[config.mk]
export PLATFORM = asap7
export DESIGN_NAME = edge_delay_meter
export DESIGN_NICKNAME = d
export VERILOG_FILES = /design/src/rtl/edge_delay_meter.sv
export SDC_FILE = /design/constraint.sdc
export NUM_CORES = 1
export LEC_CHECK = 0
export BUFFER_PORTS_ARGS = -buffer_cell BUFx2_ASAP7_75t_R
export CORE_ASPECT_RATIO = 0.8
export CORE_MARGIN = 2
export CORE_UTILIZATION = 41
export CORNER = BC
export CTS_BUF_LIST = BUFx8_ASAP7_75t_R
export DETAILED_ROUTE_END_ITERATION = 10
export SLEW_MARGIN = 40
export SYNTH_ARGS = -nofsm -noshare
export SYNTH_HDL_FRONTEND = slang
export SYNTH_SLANG_ARGS = --single-unit
[constraint.sdc]
# times in ps, capacitances in fF
create_clock -name clk -period 385 [get_ports clk]
set_input_delay 115.5 -clock clk [delete_from_list [all_inputs] [get_ports clk]]
set_output_delay 115.5 -clock clk [all_outputs]
set_load 3 [all_outputs]
[src/rtl/edge_delay_meter.sv]
// Measures rise/fall propagation delay (in clk cycles) from a stimulus edge to the
// response reaching its expected level; flags timeouts and aborted measurements.
module edge_delay_meter #(
  parameter bit          INVERT   = 1'b1,
  parameter int unsigned MAX_WAIT = 64,
  parameter int unsigned CNT_W    = 32
) (
  input  logic             clk,
  input  logic             rst_n,
  input  logic             stim,
  input  logic             resp,
  output logic [CNT_W-1:0] rise_dly,
  output logic [CNT_W-1:0] fall_dly,
  output logic             rise_vld,
  output logic             fall_vld,
  output logic             timeout,
  output logic             abort,
  output logic [CNT_W-1:0] abort_cnt
);

  typedef enum logic {S_IDLE, S_WAIT} state_t;

  state_t             state_q, state_d;
  logic [CNT_W-1:0]   cnt_q, cnt_d;
  logic               x_q, x_d;
  logic               stim_q;
  logic [CNT_W-1:0]   rise_dly_q, fall_dly_q, abort_cnt_q;
  logic               rise_vld_q, fall_vld_q, timeout_q, abort_q;

  logic               stim_edge, x_new, start;
  logic               rep_rise, rep_fall, tmo, abt;
  logic [CNT_W-1:0]   rep_val;

  assign stim_edge = stim ^ stim_q;
  assign x_new     = stim ^ INVERT;

  always_comb begin
    state_d  = state_q;
    cnt_d    = cnt_q;
    x_d      = x_q;
    rep_rise = 1'b0;
    rep_fall = 1'b0;
    rep_val  = '0;
    tmo      = 1'b0;
    abt      = 1'b0;
    start    = 1'b0;

    case (state_q)
      S_IDLE: start = stim_edge;
      S_WAIT: begin
        if (resp == x_q) begin
          rep_rise = x_q;
          rep_fall = ~x_q;
          rep_val  = cnt_q;
          state_d  = S_IDLE;
          start    = stim_edge;
        end else if (stim_edge) begin
          abt   = 1'b1;
          start = 1'b1;
        end else if (cnt_q == CNT_W'(MAX_WAIT)) begin
          tmo     = 1'b1;
          state_d = S_IDLE;
        end else begin
          cnt_d = cnt_q + 1'b1;
        end
      end
      default: state_d = S_IDLE;
    endcase

    // A new edge (from IDLE, after a completion, or restarting after an abort)
    // is handled once here; a completion and an immediate match cannot coincide
    // because the new expected level is always the opposite of the old one.
    if (start) begin
      x_d = x_new;
      if (resp == x_new) begin
        rep_rise = x_new;
        rep_fall = ~x_new;
        rep_val  = '0;
        state_d  = S_IDLE;
      end else begin
        cnt_d   = CNT_W'(1);
        state_d = S_WAIT;
      end
    end
  end

  always_ff @(posedge clk or negedge rst_n) begin
    if (!rst_n) begin
      state_q     <= S_IDLE;
      cnt_q       <= '0;
      x_q         <= 1'b0;
      stim_q      <= 1'b0;
      rise_dly_q  <= '0;
      fall_dly_q  <= '0;
      rise_vld_q  <= 1'b0;
      fall_vld_q  <= 1'b0;
      timeout_q   <= 1'b0;
      abort_q     <= 1'b0;
      abort_cnt_q <= '0;
    end else begin
      state_q    <= state_d;
      cnt_q      <= cnt_d;
      x_q        <= x_d;
      stim_q     <= stim;
      rise_vld_q <= rep_rise;
      fall_vld_q <= rep_fall;
      timeout_q  <= tmo;
      abort_q    <= abt;
      if (rep_rise) rise_dly_q <= rep_val;
      if (rep_fall) fall_dly_q <= rep_val;
      if (abt && (abort_cnt_q != '1)) abort_cnt_q <= abort_cnt_q + 1'b1;
    end
  end

  assign rise_dly  = rise_dly_q;
  assign fall_dly  = fall_dly_q;
  assign rise_vld  = rise_vld_q;
  assign fall_vld  = fall_vld_q;
  assign timeout   = timeout_q;
  assign abort     = abort_q;
  assign abort_cnt = abort_cnt_q;

endmodule

==> results of run 1 <==
==> kinds of logic (layout without fill, tap and decap cells) <==
kind of cell | Yosys count | in the layout
XOR/XNOR | 35 | 35
AND/OR/NAND/NOR | 221 | 221
flip-flops | 135 | 135
adder cells (fa/ha/maj) | 1 | 1
other | 1 | 135
AO/OA/AOI/OAI | 88 | 88
buffers and inverters | 143 | 254
==> report_power, final <==
part	total (W)	leakage (nW)	internal (W)	switching (W)
logic	0.000146	37.6	0.0000551	0.0000905
clock network	0.000435	3.36	0.000234	0.000202
registers	0.000374	14.1	0.000349	0.0000251
total	0.000955	55.0	0.000638	0.000317
==> flip-flops by register name, indices dropped and copies added, names as in the netlist <==
register and flops:
abort_cnt 32, cnt_q 32, fall_dly 32, rise_dly 32, abort 1, fall_vld 1, rise_vld 1, state_q 1
stim_q 1, timeout 1, x_q 1
==> cells in the mapped netlist, types with 3 or more instances <==
cell type and number:
AND2x2 17, AND3x1 20, AND4x1 6, AND5x1 5
AO21x1 3, AOI21x1 3, BUFx2 33, BUFx6f 3
DFFASRHQNx1 135, INVx1 107, NAND2x1 22, NOR2x1 8
OAI21x1 78, OR2x2 10, OR3x1 98, OR4x1 22
OR5x1 11, XNOR2x2 24, XOR2x2 11
==> cell type report <==
cell class                 instances  area, sq um
clock buffer                      19         3.32
clock inverter                    12        0.773
fill                            1164          110
inverter                         107         4.68
multi-input combinational        345         36.2
sequential                       135         51.2
tap                               98         2.86
tie                              135         5.90
timing repair buffer             116         9.65
==> worst paths after layout <==
path,startpoint,to,cells past startpoint
setup / recovery,stim,cnt_q[31],7
hold / removal,fall_dly[11],fall_dly[11],1
setup reg to reg,cnt_q[4],cnt_q[31],6
hold reg to reg,fall_dly[11],fall_dly[11],1
max in group asynchronous,rst_n,abort_cnt[13],4
min in group asynchronous,rst_n,fall_dly[19],2
==> stage by stage <==
stage | worst slack [ps] | std cells | cell area, sq um | utilization (%)
after floorplan | 46.4 | 758 | 101 | -
after global placement | 27.7 | 932 | 109 | 48.7
after detailed placement | 24.8 | 932 | 109 | 48.7
after CTS | 72.3 | 963 | 113 | 50.5
after global routing | 68.6 | 967 | 115 | 51.1
final | 70.8 | 967 | 115 | 51.1
==> per-layer routing <==
metal	part of all wire [%]	vias to the layer above
M4	9.4	86
M2	40	3640
M6	0	0
M5	3.5	0
M3	47	368
M1	-	2384
M7	0	-
==> cells in the final DEF, fill, tap and decap left out, drive strengths merged <==
cell / instances
NAND2: 22
XNOR2: 24
OA21: 2
AND5: 5
AND2: 17
OR4: 22
NAND3: 1
BUF: 135
AND4: 6
OR5: 11
XOR2: 11
MAJ: 1
NOR2: 8
OAI21: 78
NOR3: 1
OR2: 10
OR3: 98
TIEHI: 135
INV: 119
OA211: 2
AO21: 3
AND3: 20
DFFASRHQN: 135
AOI21: 3
==> results by group, run 1 <==
Yosys
  – Simple-Gate Fraction of Synth Area: 21.4%
  – Post-Synthesis Cells: 624
  – Synthesis-stage register bit count: 135
  – Ys Warns: 1
  – Adder and majority gate portion of the synthesized area: 0.138%
  – Largest family of logic cells by synthesized area: simple AND/OR/NAND/NOR gates
  – Mean post-synth cell area: 0.152 sq um
  – XOR/XNOR share of the synthesized area: 5.91%
  – Top cell type's share of synthesized area: 53.9%
  – Synth cell types: 25
  – Seq/Total Area, Yosys: 53.9%
  – Synth area leaders: DFFASRHQNx1 (54%), OAI21x1 (9.6%), OR3x1 (9.0%), INVx1 (4.9%), XNOR2x2 (4.1%)
  – Post-synthesis compound-gate area fraction: 10.7%
  – Ys flop type: DFFASRHQNx1
  – Area leader, netlist: DFFASRHQNx1
  – Mapped Area: 95.0 sq um
  – Share of flip-flops with an asynchronous set or reset: 100%

Cells and area
  – Share of layout cells above drive strength 1: 24.2%
  – Area growth, synth to finish: 20.7%
  – # nets final: 861
  – Ant. Diodes: 0

STA
  – Max_slew headroom: 65.7%
  – Final hold vios: 0
  – Setup violators final: 0
  – Worst-case hold slack: 38.1 ps
  – Layout Skew: 3.44 ps
  – Unrepaired setup endpoints after global routing: no
  – Fin. max-slew vios: 0
  – Worst Tran Pin Value: 110 ps
  – Setup TNS: 0 ps
  – Tmin final: 314 ps
  – FMAX: 3180 MHz
  – Period utilization: 81.6%

Clock network
  – CTS clk-pin slew, worst paths: 12 ps
  – CTS tree: built
  – Root buf cell: BUFx8
  – Clock Path Buffers: 2
  – Max H-tree Level: 4
  – Resized cells post-CTS: 0
  – CTS sink count: 135
  – Clock buffer count from CTS: 17
  – Clk Latency, worst-skew pair: 49 ps
  – Post-CTS setup buffer count: 0
  – CTS Hold Bufs: 0

Outcome
  – Status: finished, final reports clean

GRT
  – GRT Util Overall: 6.63%
  – GR M4 Demand/Resource: 2.85%
  – Routing usage on M2: 15.5%
  – First-pass GRT wire length: 3170 microns
  – Most used routing layer: M2
  – Total grt overflow: 0
  – M3 usage: 12.5%
  – Vias in the first global route: 5973
  – Largest net degree at the start of global routing: 72

Worst setup path
  – Endpoint kind of the worst setup timing path: flop
  – CP bufs+invs: 1
  – CP required: 417 ps
  – Crit path top cell by count: OR5x1
  – CP peak stage delay: 62 ps
  – Crit Path Class: input port to flop
  – Top Family by Delay on Critical Path: simple AND/OR/NAND/NOR gates
  – Worst path arrival time: 346 ps
  – CP Cell Sequence: BUFx2, XNOR2x2, OR5x1, OR5x1, OR5x1, XOR2x2, AND2x2
  – Slowest-stage cell, CP: OR5x1
  – Flop2flop setup slack: 78 ps
  – Worst-path fanout max: 13
  – Worst setup SP type: input port

Die
  – Die footprint: 370 sq um
  – Die Wd: 21.0 microns
  – Initial Utilization: 42.3%
  – Core Footprint: 224 sq um
  – Site Rows: 49
  – Die span in y: 17.6 microns
  – Top Ports: 104

Pwr
  – Total power draw: 0.000955 W
  – Power per Cell Area: 8340 nW/um^2
  – Total leakage power: 55.0 nW
  – Maximum vdd drop: 2.83 mV

Routing
  – Antenna-violating nets left: 0
  – M2 wire length: 802 microns
  – DR iter-0 viols: 194
  – WL M4: 187 microns
  – Routed len/inst: 2.07 microns
  – Routed wire length: 2000 microns
  – Routed wl M3: 938 microns
  – Via count: 6478
  – DRC Markers: 0
  – DR vias/cell: 6.70
  – DR pass1 iterations: 4

Placed design
  – Hpwl dp: 1450 microns
  – Final Wtd Congestion: 0.555
  – Port Buffers: 103

Worst hold path
  – Hold crit path type: flop to flop

Flow run
  – Max Cap Viol: 0
No activity file was read; power rests on OpenSTA's default activity.
==> inputs of run 2 (changes only) <==
==> constraint.sdc (replaced) <==
# times in ps, capacitances in fF
create_clock -name clk -period 281 [get_ports clk]
set_input_delay 84.3 -clock clk [delete_from_list [all_inputs] [get_ports clk]]
set_output_delay 84.3 -clock clk [all_outputs]
set_load 3 [all_outputs]
==> run 2 against run 1 <==
Sequential share of layout area fell by 1.2 points. Power is 39% higher. Hold slack about the same. Die area unchanged. Worst setup slack got worse by 59 ps. Critical endpoint is now cnt_q[30]. Via count rose by 3.0%. Register-to-register slack worse by 66 ps. Final cell count increased by 3.9%. Highest routed layer unchanged. Routed wire length up 1.9%. Sequential cell count stayed put.
==> results by group, run 2 (same netlist as run 1, synthesis figures left out) <==
STA
  – FMAX: 3720 MHz
  – Tmin final: 269 ps
  – Period utilization: 95.7%
  – Unrepaired setup endpoints after global routing: no (unchanged)
  – Final hold vios: 0 (unchanged)
  – Worst Tran Pin Value: 165 ps (was 110 ps)
  – Fin. max-slew vios: 0 (unchanged)
  – Max_slew headroom: 48.3% (was 65.7%)
  – Layout Skew: 3.66 ps (was 3.44 ps)
  – Setup violators final: 0 (unchanged)
  – Worst-case hold slack: 38.1 ps (about the same)

Worst hold path
  – WHS Path Cells: 1 (unchanged)
  – Hold crit path type: flop to flop (unchanged)
  – Hold EP: rise_dly[25] (was fall_dly[11])
  – Min-delay src: rise_dly[25] (was fall_dly[11])

Flow run
  – Max Cap Viol: 0 (unchanged)

Clock network
  – Resized cells post-CTS: 0 (unchanged)
  – CTS tree: built (unchanged)
  – CTS Hold Bufs: 0 (unchanged)
  – Clock buffer count from CTS: 17 (unchanged)
  – Max H-tree Level: 4 (unchanged)
  – CTS sink count: 135 (unchanged)
  – Clock Path Buffers: 2 (unchanged)
  – Post-CTS setup buffer count: 0 (unchanged)
  – Root buf cell: BUFx8 (unchanged)
  – CTS clk-pin slew, worst paths: 12 ps (about the same)
  – Clk Latency, worst-skew pair: 48 ps (was 49 ps)

Pwr
  – Total leakage power: 60.3 nW (was 55.0 nW)
  – Maximum vdd drop: 3.98 mV (was 2.83 mV)
  – Power per Cell Area: 11300 nW/um^2 (was 8340 nW/um^2)

Worst setup path
  – CP bufs+invs: 1 (unchanged)
  – R2R Path Start: cnt_q[4] (unchanged)
  – Worst path arrival time: 301 ps (was 346 ps)
  – FF-to-FF End: cnt_q[30] (was cnt_q[31])
  – Endpoint kind of the worst setup timing path: flop (unchanged)
  – Reg2reg path depth: 7 (was 6)
  – CP Cell Sequence: OR5x1, OR4x1, OR5x1, BUFx6f, OR4x1, XOR2x2, AND2x2 (was BUFx2, XNOR2x2, OR5x1, OR5x1, OR5x1, XOR2x2, AND2x2)
  – CP required: 313 ps (was 417 ps)
  – Top Family by Delay on Critical Path: simple AND/OR/NAND/NOR gates (unchanged)
  – Crit Path Class: flop to flop (was input port to flop)
  – Worst setup SP type: flop (was input port)
  – Flop2flop setup slack: 12 ps (was 78 ps)
  – Worst-path fanout max: 7 (was 13)
  – CP peak stage delay: 46 ps (was 62 ps)
  – Slowest-stage cell, CP: OR5x1 (unchanged)

GRT
  – Total grt overflow: 0 (unchanged)
  – GRT Util Overall: 6.74% (was 6.63%)
  – Vias in the first global route: 6279 (was 5973)
  – First-pass GRT wire length: 3220 microns (was 3170 microns)
  – Largest net degree at the start of global routing: 48 (was 72)

Routing
  – DR iter-0 viols: 144 (was 194)
  – Routed wire length: 2030 microns (was 2000 microns)
  – DR vias/cell: 6.64 (was 6.70)
  – DRC Markers: 0 (unchanged)
  – Routed len/inst: 2.02 microns (was 2.07 microns)
  – DR pass1 iterations: 4 (unchanged)
  – Via count: 6670 (was 6478)
  – Antenna-violating nets left: 0 (unchanged)

Cells and area
  – Most frequent cells in the layout: DFFASRHQNx1 (135), TIEHIx1 (135), INVx1 (110), BUFx2 (102), OR3x1 (97) (was DFFASRHQNx1 (135), TIEHIx1 (135), INVx1 (111), BUFx2 (102), OR3x1 (98))
  – Area growth, synth to finish: 23.9% (was 20.7%)
  – Share of layout cells above drive strength 1: 27.6% (was 24.2%)
  – Ant. Diodes: 0 (unchanged)
  – Finished Layout Cells: 1005 (was 967)
  – Post-route cell area: 118 sq um (was 115 sq um)
  – # nets final: 899 (was 861)

Placed design
  – Placed Area: 113 sq um (was 109 sq um)
  – Hpwl dp: 1550 microns (was 1450 microns)
  – Placed Cells incl. Taps: 974 (was 932)
  – Port Buffers: 103 (unchanged)
  – Final Wtd Congestion: 0.553 (was 0.555)

Die
  – Die Wd: 21.0 microns (unchanged)
  – Die span in y: 17.6 microns (unchanged)
  – Die footprint: 370 sq um (unchanged)
  – Top Ports: 104 (unchanged)
  – Initial Utilization: 42.3% (unchanged)
  – Site Rows: 49 (unchanged)
  – Core Footprint: 224 sq um (unchanged)

Outcome
  – Status: finished, final reports clean (unchanged)
run 2: area by class of cell:
class | count | area [sq um]
Fill cell | 1198 | 107
Sequential cell | 135 | 51.2
Multi-Input combinational cell | 345 | 36.3
Timing Repair Buffer | 154 | 12.6
Tie cell | 135 | 5.90
Inverter | 107 | 4.68
Clock buffer | 20 | 3.50
Tap cell | 98 | 2.86
Clock inverter | 11 | 0.714
run 2: worst max path at each step:
stage,depth (start not counted),from,slack [ps],endpoint
floorplan,8,stim,-6,cnt_q[30]
global placement,8,stim,-7,cnt_q[30]
detailed placement,8,stim,-10,cnt_q[27]
CTS,7,cnt_q[3],13,cnt_q[30]
global route,7,cnt_q[4],7,cnt_q[27]
finish,7,cnt_q[4],12,cnt_q[30]
run 2: metrics by stage:
stage	total power [W]	setup TNS (ps)	worst slack, ps	utilization, %
floorplan	0.000665	-12.3	-6.18	-
global placement	0.000728	-25.4	-6.53	50.6
detailed placement	0.000731	-54.9	-9.83	50.6
CTS	0.00134	0	12.8	52.5
global route	0.00138	0	6.54	52.5
finish	0.00133	0	12.1	52.5
run 2: layer usage:
layer,part of all wire (%),vias to the layer above,wire length [microns],global-route usage (%)
M2,38,3760,767,14.9
M6,0,0,0,0
M3,50,376,1020,13.7
M5,2.9,0,58,1.44
M7,0,-,0,0
M4,9.2,74,188,2.87
M1,-,2460,-,-
run 2: report_power, final:
group / switching, W / total (W) / internal [W]
Clock: 0.000278 / 0.000612 / 0.000334
Combinational: 0.000133 / 0.000214 / 0.0000812
Sequential: 0.0000268 / 0.000505 / 0.000478
Total: 0.000438 / 0.00133 / 0.000894
==> inputs of run 3 (changes only) <==
--- a/config.mk
+++ b/config.mk
@@ -10,7 +10,6 @@
 export CORE_MARGIN = 2
 export CORE_UTILIZATION = 41
 export CORNER = BC
-export CTS_BUF_LIST = BUFx8_ASAP7_75t_R
 export DETAILED_ROUTE_END_ITERATION = 10
 export SLEW_MARGIN = 40
 export SYNTH_ARGS = -nofsm -noshare
==> run 3 against run 2 <==
Register-to-register slack hardly changed. Clock skew is 0.78 ps higher. Sequential share of layout area is 0.43 points lower. Core utilization is 0.53 points higher. Sequential power hardly changed. Combinational power hardly changed. Largest cell class unchanged. Non-clock buffer count stayed put. Final cell count stayed put. Clock-buffer cell count is 7 higher. Critical path depth stayed put. Highest routed layer unchanged.
==> results by group, run 3 (same netlist as run 1, synthesis figures left out) <==
Worst setup path
  – Top Family by Delay on Critical Path: simple AND/OR/NAND/NOR gates (unchanged)
  – Crit path top cell by count: OR5x1
  – Endpoint kind of the worst setup timing path: flop (unchanged)
  – CP bufs+invs: 1 (unchanged)
  – Crit Path Class: flop to flop (unchanged)
  – Worst setup SP type: flop (unchanged)
  – CP peak stage delay: 46 ps (about the same)
  – Slowest-stage cell, CP: OR5x1 (unchanged)
  – CP required: 327 ps (was 313 ps)
  – CP Cell Sequence: OR5x1, OR4x1, OR5x1, BUFx6f, OR5x1, NAND2x1, OA211x2 (was OR5x1, OR4x1, OR5x1, BUFx6f, OR4x1, XOR2x2, AND2x2)
  – Worst path arrival time: 315 ps (was 301 ps)
  – Worst-path fanout max: 7 (unchanged)

GRT
  – Vias in the first global route: 6285 (was 6279)
  – First-pass GRT wire length: 3230 microns (was 3220 microns)
  – Total grt overflow: 0 (unchanged)
  – GRT Util Overall: 6.74% (about the same)
  – Largest net degree at the start of global routing: 48 (unchanged)

Clock network
  – Clock Path Buffers: 2 (unchanged)
  – Post-CTS setup buffer count: 0 (unchanged)
  – Clk Latency, worst-skew pair: 62 ps (was 48 ps)
  – Root buf cell: BUFx4 (was BUFx8)
  – Clock buffer count from CTS: 17 (unchanged)
  – CTS Hold Bufs: 0 (unchanged)
  – CTS clk-pin slew, worst paths: 11 ps (was 12 ps)
  – Resized cells post-CTS: 0 (unchanged)
  – CTS tree: built (unchanged)
  – CTS sink count: 135 (unchanged)
  – Max H-tree Level: 4 (unchanged)

Cells and area
  – Area of the multi-input gates: 36.3 sq um (unchanged)
  – Most frequent cells in the layout: DFFASRHQNx1 (135), TIEHIx1 (135), INVx1 (107), BUFx2 (105), OR3x1 (97) (was DFFASRHQNx1 (135), TIEHIx1 (135), INVx1 (110), BUFx2 (102), OR3x1 (97))
  – Filler cells: 1192 (was 1198)
  – FF/Latch Area: 51.2 sq um (unchanged)
  – Area growth, synth to finish: 25.1% (was 23.9%)
  – Share of layout cells above drive strength 1: 27.9% (was 27.6%)
  – # nets final: 899 (unchanged)
  – Ant. Diodes: 0 (unchanged)

STA
  – Setup violators final: 0 (unchanged)
  – FMAX: 3720 MHz (about the same)
  – Worst Tran Pin Value: 158 ps (was 165 ps)
  – Unrepaired setup endpoints after global routing: no (unchanged)
  – Tmin final: 269 ps (about the same)
  – Final hold vios: 0 (unchanged)
  – Layout Skew: 4.44 ps (was 3.66 ps)
  – Max_slew headroom: 50.7% (was 48.3%)
  – Fin. max-slew vios: 0 (unchanged)
  – Worst-case hold slack: 28.6 ps (was 38.1 ps)
  – Period utilization: 95.6% (was 95.7%)
  – Setup WS post-layout: 12.4 ps (was 12.1 ps)

Pwr
  – Comb power frac: 14.2% (was 16.1%)
  – Flop pwr share: 33.4% (was 37.9%)
  – Sw Share: 29.9% (was 32.9%)
  – Total leakage power: 61.7 nW (was 60.3 nW)
  – Clk pwr share: 52.4% (was 46.0%)
  – Power per Cell Area: 12700 nW/um^2 (was 11300 nW/um^2)
  – Switching power: 0.000451 W (was 0.000438 W)
  – Maximum vdd drop: 5.39 mV (was 3.98 mV)
  – Internal power: 0.00106 W (was 0.000894 W)

Die
  – Die Wd: 21.0 microns (unchanged)
  – Core Footprint: 224 sq um (unchanged)
  – Die span in y: 17.6 microns (unchanged)
  – Site Rows: 49 (unchanged)
  – Top Ports: 104 (unchanged)
  – Die footprint: 370 sq um (unchanged)
  – Initial Utilization: 42.3% (unchanged)

Routing
  – Routed wire length: 2030 microns (about the same)
  – Routed len/inst: 2.02 microns (about the same)
  – M2 wire length: 765 microns (was 767 microns)
  – DR pass1 iterations: 4 (unchanged)
  – DRC Markers: 0 (unchanged)
  – Antenna-violating nets left: 0 (unchanged)
  – WL M4: 185 microns (was 188 microns)
  – Via count: 6637 (was 6670)
  – DR iter-0 viols: 141 (was 144)
  – Routed wl M3: 1020 microns (unchanged)
  – DR vias/cell: 6.60 (was 6.64)

Placed design
  – Place WS: -9.83 ps (unchanged)
  – Final Wtd Congestion: 0.553 (unchanged)
  – Hpwl dp: 1550 microns (unchanged)
  – Port Buffers: 103 (unchanged)

Flow run
  – Max Cap Viol: 0 (unchanged)

Outcome
  – Status: finished, final reports clean (unchanged)

Worst hold path
  – Hold crit path type: input port to async pin (was flop to flop)
-- run 3: changes by cell type in the layout (fill, tap and decap cells not counted) --
cell and delta:
BUFx10 +16, INVx2 -4, BUFx2 +3, BUFx8 -17, BUFx4 +1, BUFx12 +4, INVx1 -3
-- run 3: stage by stage --
step / total power (W) / std cells / cell area [sq um] / setup TNS [ps] / util (%)
floorplan: 0.000665 / 758 / 101 / -12.3 / -
global placement: 0.000728 / 974 / 113 / -25.4 / 50.6
detailed placement: 0.000731 / 974 / 113 / -54.9 / 50.6
CTS: 0.00152 / 1005 / 119 / 0 / 53.0
global route: 0.00156 / 1005 / 119 / 0 / 53.0
finish: 0.00151 / 1005 / 119 / 0 / 53.0
-- run 3: per-layer routing --
metal	share of wire (%)	track usage, %	vias to the layer above
M1	-	-	2460
M2	38	14.9	3737
M3	50	13.7	360
M4	9.1	2.74	80
M5	3.0	1.53	0
M6	0	0	0
M7	0	0	-
-- run 3: layout make-up --
class,count,share of cell area (%)
Timing Repair Buffer,154,10.6
Tie cell,135,4.97
Sequential cell,135,43.1
Clock inverter,4,0.294
Inverter,107,3.94
Tap cell,98,2.40
Multi-Input combinational cell,345,30.5
Clock buffer,27,4.24
-- run 3: power by group through the flow --
stage	Sequential [W]	Combinational (W)	Clock, W
2_1_floorplan	0.000516	0.000149	0
3_3_place_gp	0.000515	0.000214	0
3_5_place_dp	0.000515	0.000216	0
4_1_cts	0.000506	0.000216	0.000798
5_1_grt	0.000508	0.000227	0.000821
6_report	0.000505	0.000214	0.000792
-- run 3: path summary, 6_finish.rpt --
check,start,endpoint,slack [ps],cells past startpoint
max,cnt_q[4],cnt_q[27],12,7
max reg2reg,cnt_q[4],cnt_q[27],12,7
min reg2reg,rise_dly[25],rise_dly[25],38,1
min,rst_n,fall_dly[18],29,1
max in group asynchronous,rst_n,x_q,175,2
min in group clk,rise_dly[25],rise_dly[25],38,1
